### config.mk
export PLATFORM = asap7
export DESIGN_NAME = control_pipeline
export DESIGN_NICKNAME = d
export VERILOG_FILES = /design/src/rtl/control_pipeline.sv
export SDC_FILE = /design/constraint.sdc
export NUM_CORES = 1
export LEC_CHECK = 0
export BUFFER_PORTS_ARGS = -buffer_cell BUFx2_ASAP7_75t_R
export CAP_MARGIN = 20
export CORE_MARGIN = 1.5
export CORE_UTILIZATION = 36
export CORNER = WC
export CTS_CLUSTER_SIZE = 16
export DETAILED_ROUTE_END_ITERATION = 7
export GPL_ROUTABILITY_DRIVEN = 0
export PLACE_DENSITY_LB_ADDON = 0.15
export SETUP_SLACK_MARGIN = 20.0
export SYNTH_ARGS = -nofsm -noshare
export SYNTH_HDL_FRONTEND = slang
export SYNTH_SLANG_ARGS = --single-unit
export TNS_END_PERCENT = 100
### constraint.sdc
# times in ps, capacitances in fF
create_clock -name clk -period 566 [get_ports clk]
set_clock_uncertainty 10 [all_clocks]
set_input_delay 113.2 -clock clk [delete_from_list [all_inputs] [get_ports clk]]
set_output_delay 113.2 -clock clk [all_outputs]
set_load 2 [all_outputs]
### src/rtl/control_pipeline.sv
// Control-side pipeline for a 5-stage ARM core: carries decoded control from Decode to Writeback,
// evaluates the condition field in Execute against the NZCV register and gates side effects on it.
module control_pipeline (
  input  logic       clk,
  input  logic       reset,
  input  logic       PCSrcD,
  input  logic       RegWriteD,
  input  logic       MemtoRegD,
  input  logic       MemWriteD,
  input  logic       BranchD,
  input  logic [1:0] FlagWriteD,
  input  logic [3:0] CondD,
  input  logic [3:0] RA1D,
  input  logic [3:0] RA2D,
  input  logic [3:0] WA3D,
  input  logic [3:0] ALUFlagsE,
  input  logic       FlushE,
  output logic [3:0] RA1E,
  output logic [3:0] RA2E,
  output logic [3:0] WA3E,
  output logic       MemtoRegE,
  output logic       PCSrcE,
  output logic       BranchTakenE,
  output logic       RegWriteM,
  output logic       MemWriteM,
  output logic       PCSrcM,
  output logic       MemtoRegM,
  output logic [3:0] WA3M,
  output logic       RegWriteW,
  output logic       MemtoRegW,
  output logic       PCSrcW,
  output logic [3:0] WA3W,
  output logic [3:0] FlagsE
);

  logic       pcsrc_e;
  logic       regwrite_e;
  logic       memwrite_e;
  logic       branch_e;
  logic [1:0] flagwrite_e;
  logic [3:0] cond_e;
  logic       cond_ex_e;

  logic flag_n, flag_z, flag_c, flag_v;
  assign {flag_n, flag_z, flag_c, flag_v} = FlagsE;

  // D/E register; a flush loads an all-zero bubble (Cond=0000, no enables).
  // NOTE: sequential state uses non-blocking assignments so every register samples pre-edge values.
  always_ff @(posedge clk) begin
    if (reset || FlushE) begin
      pcsrc_e     <= 1'b0;
      regwrite_e  <= 1'b0;
      MemtoRegE   <= 1'b0;
      memwrite_e  <= 1'b0;
      branch_e    <= 1'b0;
      flagwrite_e <= 2'b00;
      cond_e      <= 4'b0000;
      RA1E        <= 4'd0;
      RA2E        <= 4'd0;
      WA3E        <= 4'd0;
    end else begin
      pcsrc_e     <= PCSrcD;
      regwrite_e  <= RegWriteD;
      MemtoRegE   <= MemtoRegD;
      memwrite_e  <= MemWriteD;
      branch_e    <= BranchD;
      flagwrite_e <= FlagWriteD;
      cond_e      <= CondD;
      RA1E        <= RA1D;
      RA2E        <= RA2D;
      WA3E        <= WA3D;
    end
  end

  // NOTE: the default assignment first keeps this block free of inferred latches.
  always_comb begin
    cond_ex_e = 1'b0;
    case (cond_e)
      4'b0000: cond_ex_e = flag_z;
      4'b0001: cond_ex_e = ~flag_z;
      4'b0010: cond_ex_e = flag_c;
      4'b0011: cond_ex_e = ~flag_c;
      4'b0100: cond_ex_e = flag_n;
      4'b0101: cond_ex_e = ~flag_n;
      4'b0110: cond_ex_e = flag_v;
      4'b0111: cond_ex_e = ~flag_v;
      4'b1000: cond_ex_e = flag_c & ~flag_z;
      4'b1001: cond_ex_e = ~flag_c | flag_z;
      4'b1010: cond_ex_e = (flag_n == flag_v);
      4'b1011: cond_ex_e = (flag_n != flag_v);
      4'b1100: cond_ex_e = ~flag_z & (flag_n == flag_v);
      4'b1101: cond_ex_e = flag_z | (flag_n != flag_v);
      4'b1110: cond_ex_e = 1'b1;
      default: cond_ex_e = 1'b0;
    endcase
  end

  assign PCSrcE       = pcsrc_e & cond_ex_e;
  assign BranchTakenE = branch_e & cond_ex_e;

  // Flags update from the instruction leaving Execute, even if a bubble is entering behind it.
  always_ff @(posedge clk) begin
    if (reset) begin
      FlagsE <= 4'b0000;
    end else if (cond_ex_e) begin
      if (flagwrite_e[1]) FlagsE[3:2] <= ALUFlagsE[3:2];
      if (flagwrite_e[0]) FlagsE[1:0] <= ALUFlagsE[1:0];
    end
  end

  always_ff @(posedge clk) begin
    if (reset) begin
      RegWriteM <= 1'b0;
      MemWriteM <= 1'b0;
      PCSrcM    <= 1'b0;
      MemtoRegM <= 1'b0;
      WA3M      <= 4'd0;
      RegWriteW <= 1'b0;
      MemtoRegW <= 1'b0;
      PCSrcW    <= 1'b0;
      WA3W      <= 4'd0;
    end else begin
      RegWriteM <= regwrite_e & cond_ex_e;
      MemWriteM <= memwrite_e & cond_ex_e;
      PCSrcM    <= PCSrcE;
      MemtoRegM <= MemtoRegE;
      WA3M      <= WA3E;
      RegWriteW <= RegWriteM;
      MemtoRegW <= MemtoRegM;
      PCSrcW    <= PCSrcM;
      WA3W      <= WA3M;
    end
  end

endmodule
==> results of run 1 <==
area by class of cell:
class                   instances  area [um^2]  share of cell area
repair buffers                 74         5.48               0.183
flip-flops and latches         42         12.2               0.408
well taps                      56         1.63              0.0544
clock buffers                   8         1.12              0.0374
multi-input cells              73         7.89               0.263
inverters                      37         1.66              0.0553
repair_timing:
| action | 4_1_cts | 5_1_grt |
|---|---|---|
| setup buffers | 8 | 0 |
| pin swaps | 2 | 2 |
| setup endpoints to repair | 2 | 2 |
| resized for setup | 2 | 0 |
logic make-up (layout without fill, tap and decap cells):
group,Yosys count,after routing
xor gates and xnor gates,2,2
AOI/OAI and AO/OA,18,18
and+or+nand+nor,53,53
DFF,42,42
buffers and inverters,45,119
metrics by stage:
step	setup slack [ps]	TNS [ps]	util	cell area, um^2
5_1_grt	-26.8	-51.3	0.504	30.0
6_report	-5.25	-8.44	0.504	30.0
4_1_cts	-8.73	-16.0	0.504	30.0
2_1_floorplan	80.5	0	-	22.7
3_5_place_dp	69.0	0	0.474	28.2
3_3_place_gp	74.3	0	0.474	28.2
critical path, cell delays in order, from the launching register on:
cell and delay [ps]:
DFFHQNx1 108, XNOR2x1 44, OR3x1 46, OA211x2 55
OAI21x1 26, AND2x4 37, NOR2x1 16, BUFx3 34
sequential cells by signal, indices dropped and copies added (netlist names), 2 cells and up:
register	count
FlagsE	4
WA3E	4
cond_e	4
flagwrite_e	2
WA3W	4
RA2E	4
WA3M	4
RA1E	4
cells in the final DEF (no fill, tap or decap), types with 3 or more instances in the layout:
| master | synthesis | routed |
|---|---|---|
| BUFx2 | 3 | 73 |
| DFFHQNx1 | 42 | 42 |
| INVx1 | 36 | 36 |
| AND2x2 | 25 | 25 |
| NOR2x1 | 15 | 15 |
| BUFx3 | 1 | 6 |
| OR2x2 | 5 | 5 |
| OA211x2 | 5 | 5 |
| NOR3x1 | 4 | 4 |
| AO21x1 | 4 | 4 |
| AOI21x1 | 3 | 3 |
metal layers:
layer  track usage  up-vias  part of all wire
M1               -      614                 -
M2          0.0752      669              0.34
M3          0.0806       78              0.45
M4          0.0344       41              0.12
M5          0.0246        0             0.083
M6               0        0                 0
M7               0        -                 0
where the power goes:
group	switching, uW	internal (uW)	leakage, uW
clock	22.6	29.2	0.0207
sequential	1.26	70.9	0.111
combinational	6.26	7.52	0.265
total	30.1	108	0.396
final timing paths:
check / endpoint / slack (ps)
setup / recovery: PCSrcE / -5
hold / removal: cond_e[2]$_SDFF_PP0_ / 41
setup reg to reg: FlagsE[3]$_SDFFE_PP0P_ / 142
hold reg to reg: MemWriteM$_SDFF_PP0_ / 53
==> impl_results.md, run 1 <==
* CTS hold repair buffers at 0
* Vias in the first global route at 1306
* RSZ-0062 raised after global routing: yes
* CP Max Fanout at 4
* Count leader, synth: DFFHQNx1
* Core ar. at 59.6 um^2
* CTS sink count at 42
* Startpoint types: flip-flop
* Die width at 10.9 um
* Non-Filler Instances at 290
* Post-synthesis simple-gate area fraction at 0.222
* Synth Warn # at 1
* Post-route ant nets at 0
* Initial Util at 0.381
* XOR/XNOR share of the synthesized area at 0.0154
* Num CTS Buffers at 5
* Origin of the critical flop-to-flop path: FlagsE[0]$_SDFFE_PP0P_
* DIE HEIGHT at 10.9 um
* Asr flop ratio synth at 0
* Routed wire length at 412 um
* Gate Count Post-Synth at 160
* IO Pins at 64
* Required @ worst endpoint at 443 ps
* DIE AREA at 120 um^2
* Min Tclk post-route at 571 ps
* First-pass GRT wire length at 641 um
* Adder-Cell Fraction of Synth Area at 0
* M4 WL at 51 um
* Slew headroom at 0.315
* Crit. End Element: output port
* CTS clk-pin slew, worst paths at 62 ps
* Fin nets at 263
* Post-Syn Area per Cell at 0.142 um^2
* Worst-Margin Slew at 219 ps
* Total gr overflow at 0
* Setup Viol. Count Final at 2
* Final HPWL DP at 330 um
* Ant diodes at 0
* Distinct cells, synth at 23
* Hold Crit Start: CondD[2]
* Share of cells above drive strength 1 at 0.530
* Wire per inst at 1.42 um
* Setup ws final at -5.25 ps
* WL M2 at 140 um
* Critical path class: flip-flop to output port
* Placed insts at 274
* M3 WL post-DR at 185 um
* Via Count at 1402
* Max-cap viol count at 0
* Port buffer count at 63
* First-pass iteration count of the detailed router at 4
* Share of the synthesized area in the top cell type at 0.540
* Reg2Reg Depth at 7
* DRC at 0
* Gr usage total at 0.0434
* # rows at 28
* CTS tree: done
* Mapped Area at 22.7 um^2
* Pwr dens at 4600 mW/mm^2
* Largest family of logic cells by synthesized area: simple AND/OR/NAND/NOR gates
* H-tree depth at 2
* Failing checks: setup timing
* DRT iter0 DRCs at 30
* Seq/Total Area, Yosys at 0.540
* Post-synth top cells: DFFHQNx1 (42), INVx1 (36), AND2x2 (25), NOR2x1 (15)
* VDD IR-drop max at 1190 uV
* Critical Path AT at 448 ps
* Status: complete, but fails checks
* Filler instances at 331
* Compound-Gate Fraction of Synth Area at 0.111
* Max Fclk at 1750 MHz
* Largest net degree at the start of global routing at 24
* Yosys top cell by area: DFFHQNx1
* Area grow syn2layout at 32.4%
* Worst Hold Class: input port to flip-flop
* Final slew viol count at 0
* Via density at 4.83
* Fin. Hold Viols at 0
* Synthesized flop and latch total at 42
* Root buffer cell: BUFx2
* Clock buffer depth at 2
* Syn nets at 190
* Clock latency on the worst-skew pair at 82 ps
* Synth top area cells: DFFHQNx1 (54%), AND2x2 (9.6%), INVx1 (6.9%), NOR2x1 (5.8%), NOR3x1 (2.8%)
* Hold WS at 40.5 ps
* Hold-critical path depth at 2
* Leakage power at 0.396 uW
* Most used flip-flop cell after synthesis: DFFHQNx1
* Fin crit share at 1.01
* Worst Setup SP: FlagsE[0]$_SDFFE_PP0P_
* Total power at 138 uW
(Power assumes the default switching activity.)
==> inputs of run 2 (changes only) <==
CORE_UTILIZATION = 50   (was 36)
MAX_ROUTING_LAYER = M5   (was unset)
PLACE_DENSITY = 0.82   (was unset)
PLACE_DENSITY_LB_ADDON = unset   (was 0.15)
==> impl_results.md, run 2 (synthesis gave the netlist of run 1 again) <==
* Internal power at 90.1 uW
* Share of cells above drive strength 1 at 0.526
* DIE HEIGHT at 9.74 um
* First-pass GRT wire length at 642 um
* Setup ws final at -1.58 ps
* DRC at 0
* VDD IR-drop max at 872 uV
* Die width at 9.74 um
* Final HPWL DP at 337 um
* Sequential cell area at 12.2 um^2
* Initial Util at 0.523
* Largest net degree at the start of global routing at 21
* Final slew viol count at 0
* Min Tclk post-route at 568 ps
* Startpoint types: flip-flop
* Vias in the first global route at 1484
* Routed wire length at 397 um
* Area of the multi-input gates at 7.89 um^2
* Max-cap viol count at 0
* Critical path class: flip-flop to output port
* Reg2reg setup slack at 138 ps
* First-pass iteration count of the detailed router at 2
* Worst slack at placement at 56.7 ps
* Sw Share at 0.246
* Crit. End Element: output port
* Clock buffer depth at 2
* Ant diodes at 0
* Pwr dens at 4120 mW/mm^2
* RSZ-0062 raised after global routing: yes
* Worst Setup SP: FlagsE[0]$_SDFFE_PP0P_
* Fin nets at 261
* Max Fclk at 1760 MHz
* Wire per inst at 1.42 um
* Total gr overflow at 0
* Core ar. at 43.4 um^2
* Area grow syn2layout at 28.6%
* Hold Crit Start: RA1D[2]
* Comb power frac at 0.114
* Slew headroom at 0.559
* Filler instances at 228
* Num CTS Buffers at 5
* Reg2reg end: FlagsE[3]$_SDFFE_PP0P_
* CTS sink count at 42
* Fin crit share at 1.00
* Post-Place Cell Area at 28.0 um^2
* Status: complete, but fails checks
* Hold WS at 43.0 ps
* Required @ worst endpoint at 443 ps
* Clk pwr share at 0.284
* H-tree depth at 2
* Root buffer cell: BUFx2
* DRT iter0 DRCs at 21
* Switching power at 29.6 uW
* DIE AREA at 94.8 um^2
* Reg2Reg Depth at 8
* Final instance area at 29.2 um^2
* Most frequent cells in the layout: BUFx2 (74), DFFHQNx1 (42), INVx1 (36)
* Post-route core utilization at 0.672
* Via density at 5.00
* Commonest non-fill, non-tap cell in the layout: BUFx2
* Gr usage total at 0.0703
* Leakage power at 0.382 uW
* Fin. Hold Viols at 0
* CP Max Fanout at 3
* Origin of the critical flop-to-flop path: FlagsE[0]$_SDFFE_PP0P_
* Total power at 120 uW
* Post-route ant nets at 0
* Critical path endpoint: PCSrcE
* Setup Viol. Count Final at 2
* Flop pwr share at 0.602
* Port buffer count at 63
* # rows at 24
* CTS tree: done
* Failing checks: setup timing
* Worst-Margin Slew at 141 ps
* Via Count at 1401
* Worst Hold Class: input port to flip-flop
* Clock latency on the worst-skew pair at 81 ps
* Critical Path AT at 444 ps
* Hold-critical path depth at 2
* CTS clk-pin slew, worst paths at 58 ps
* IO Pins at 64
-- run 2: cell count changes in the layout (fill, tap and decap cells not counted) --
cell    before  now
INVx6        0    1
BUFx2       73   74
BUFx10       1    0
BUFx24       1    0
BUFx3        6    4
-- run 2: worst min-delay path by stage --
| stage | end | slack (ps) |
|---|---|---|
| CTS | RA1E[2]$_SDFF_PP0_ | 40 |
| detailed placement | MemWriteM$_SDFF_PP0_ | 64 |
| global placement | RegWriteM$_SDFF_PP0_ | 61 |
| floorplan | MemWriteM$_SDFF_PP0_ | 61 |
| finish | RA1E[2]$_SDFF_PP0_ | 43 |
| global route | RA1E[3]$_SDFF_PP0_ | 35 |
-- run 2: cell type report --
type                            count  share of cell area
Inverter                           37              0.0570
Sequential cell                    42               0.420
Clock buffer                        7              0.0190
Multi-Input combinational cell     73               0.270
Tap cell                           48              0.0480
Clock inverter                      1             0.00400
Timing Repair Buffer               72               0.182
-- run 2: layer usage --
metal	track usage	wire length [um]	up-vias	share of wire
M1	-	-	610	-
M2	0.0939	139	666	0.35
M4	0.0436	51	38	0.13
M7	-	0	-	0
M6	-	0	0	0
M3	0.0990	168	87	0.42
M5	0.0317	37	0	0.093
-- run 2: timing repair --
action,in CTS,in global routing
pin swaps,2,0
setup endpoints to repair,2,2
hold buffers,0,0
gates resized for setup,2,0
setup buffers,6,0
-- run 2: worst max-delay path, cell delays in order, from the launching register on --
cell      delay (ps)
DFFHQNx1         104
BUFx3             40
XOR2x1            32
AND4x1            50
AO31x2            39
AOI21x1           18
AND2x4            36
NOR2x1            15
BUFx3             31
-- run 2: per-stage QoR --
| step | instances | setup TNS [ps] |
|---|---|---|
| floorplan | 160 | 0 |
| global placement | 266 | 0 |
| detailed placement | 266 | 0 |
| CTS | 280 | -4.45 |
| global route | 280 | -42.4 |
| finish | 280 | -3.00 |
-- run 2: power groups by stage --
stage          clock network, uW  registers, uW  logic [uW]
5_1_grt                     36.5           72.5        14.4
3_3_place_gp                   0           75.2        13.0
2_1_floorplan                  0           75.1        8.64
6_report                    34.1           72.3        13.7
4_1_cts                     34.7           72.3        13.8
3_5_place_dp                   0           75.3        13.2
==> inputs of run 3 (changes only) <==
SKIP_CTS_REPAIR_TIMING = 1   (was unset)
==> impl_results.md, run 3 (synthesis gave the netlist of run 1 again) <==
* Status: complete, but fails checks
* Failing checks: setup timing
* Pwr dens at 4110 mW/mm^2
* First-pass GRT wire length at 627 um
* Buf/Inv on CP at 1
* Routed wire length at 400 um
* Final instance area at 29.3 um^2
* DIE HEIGHT at 9.74 um
* Post-Place Cell Area at 28.0 um^2
* Fin. Hold Viols at 0
* Slew headroom at 0.563
* Worst Hold Class: input port to flip-flop
* Worst-Margin Slew at 140 ps
* RSZ-0062 raised after global routing: yes
* Leakage power at 0.383 uW
* Wire per inst at 1.42 um
* Gr usage total at 0.0689
* Max-cap viol count at 0
* M4 WL at 54 um
* Ant diodes at 0
* Crit. End Element: output port
* Post-route ant nets at 0
* WL M2 at 135 um
* Share of cells above drive strength 1 at 0.530
* Via density at 5.03
* Num CTS Buffers at 5
* Root buffer cell: BUFx2
* # rows at 24
* Area grow syn2layout at 29.2%
* Final HPWL DP at 337 um
* Core ar. at 43.4 um^2
* Setup TNS at -18.6 ps
* Final slew viol count at 0
* Die width at 9.74 um
* Setup ws final at -9.92 ps
* Total gr overflow at 0
* CTS clk-pin slew, worst paths at 58 ps
* Total power at 120 uW
* Via Count at 1418
* Crit-path cells: XNOR2x1 > OR3x1 > OA211x2 > OAI21x1 > AND2x4 > NOR2x1 > BUFx3
* Fin crit share at 1.02
* M3 WL post-DR at 172 um
* H-tree depth at 2
* Post-route core utilization at 0.676
* CTS sink count at 42
* Critical path class: flip-flop to output port
* DRC at 0
* DRT iter0 DRCs at 30
* Startpoint types: flip-flop
* Port buffer count at 63
* CTS tree: done
* Setup Viol. Count Final at 2
* IO Pins at 64
* Max Fclk at 1740 MHz
* Clock latency on the worst-skew pair at 81 ps
* Initial Util at 0.523
* Critical Path AT at 453 ps
* Critical Path Max Stage Delay at 112 ps
* Clock buffer depth at 2
* CP Max Fanout at 4
* Most frequent cells in the layout: BUFx2 (76), DFFHQNx1 (42), INVx1 (36)
* Largest net degree at the start of global routing at 21
* DIE AREA at 94.8 um^2
* VDD IR-drop max at 865 uV
* Min Tclk post-route at 576 ps
* First-pass iteration count of the detailed router at 2
* Vias in the first global route at 1463
* Filler instances at 228
* Cell family with most CP delay: flip-flops
* Commonest non-fill, non-tap cell in the layout: BUFx2
* Required @ worst endpoint at 443 ps
* Fin nets at 263
* Worst path slowest cell: DFFHQNx1
==> run 3: report_power, final <==
part / switching (uW) / internal, uW / total (uW)
Sequential: 1.38 / 70.8 / 72.3
Clock: 21.9 / 12.0 / 34.0
Combinational: 6.26 / 7.60 / 14.1
Total: 29.5 / 90.5 / 120
==> run 3: cell type report <==
class | count | area, um^2 | share of cell area
clock buffers | 7 | 0.554 | 0.0189
clock inverters | 1 | 0.117 | 0.00398
inverters | 37 | 1.66 | 0.0567
multi-input cells | 73 | 7.89 | 0.269
flip-flops and latches | 42 | 12.2 | 0.418
well taps | 48 | 1.40 | 0.0477
repair buffers | 74 | 5.45 | 0.186
==> run 3: path summary, 6_finish.rpt <==
kind	cells past startpoint	slack [ps]	endpoint	from
hold / removal	2	43	RA1E[2]$_SDFF_PP0_	RA1D[2]
hold reg to reg	1	57	MemWriteM$_SDFF_PP0_	memwrite_e$_SDFF_PP0_
setup reg to reg	9	126	RegWriteM$_SDFF_PP0_	FlagsE[0]$_SDFFE_PP0P_
setup / recovery	7	-10	PCSrcE	FlagsE[0]$_SDFFE_PP0P_
==> run 3: per-layer routing <==
metal  share of wire  GRT usage
M2              0.34     0.0920
M3              0.43     0.0958
M4              0.14     0.0436
M5             0.093     0.0317
M6                 0          -
M7                 0          -
==> run 3: through the flow <==
stage / hold WS, ps / std cells / setup WS, ps
after floorplan: 60.6 / 160 / 80.5
after global placement: 61.1 / 266 / 70.4
after detailed placement: 63.7 / 266 / 56.7
after CTS: 40.5 / 274 / -46.5
after global routing: 34.7 / 282 / -27.3
final: 42.9 / 282 / -9.92
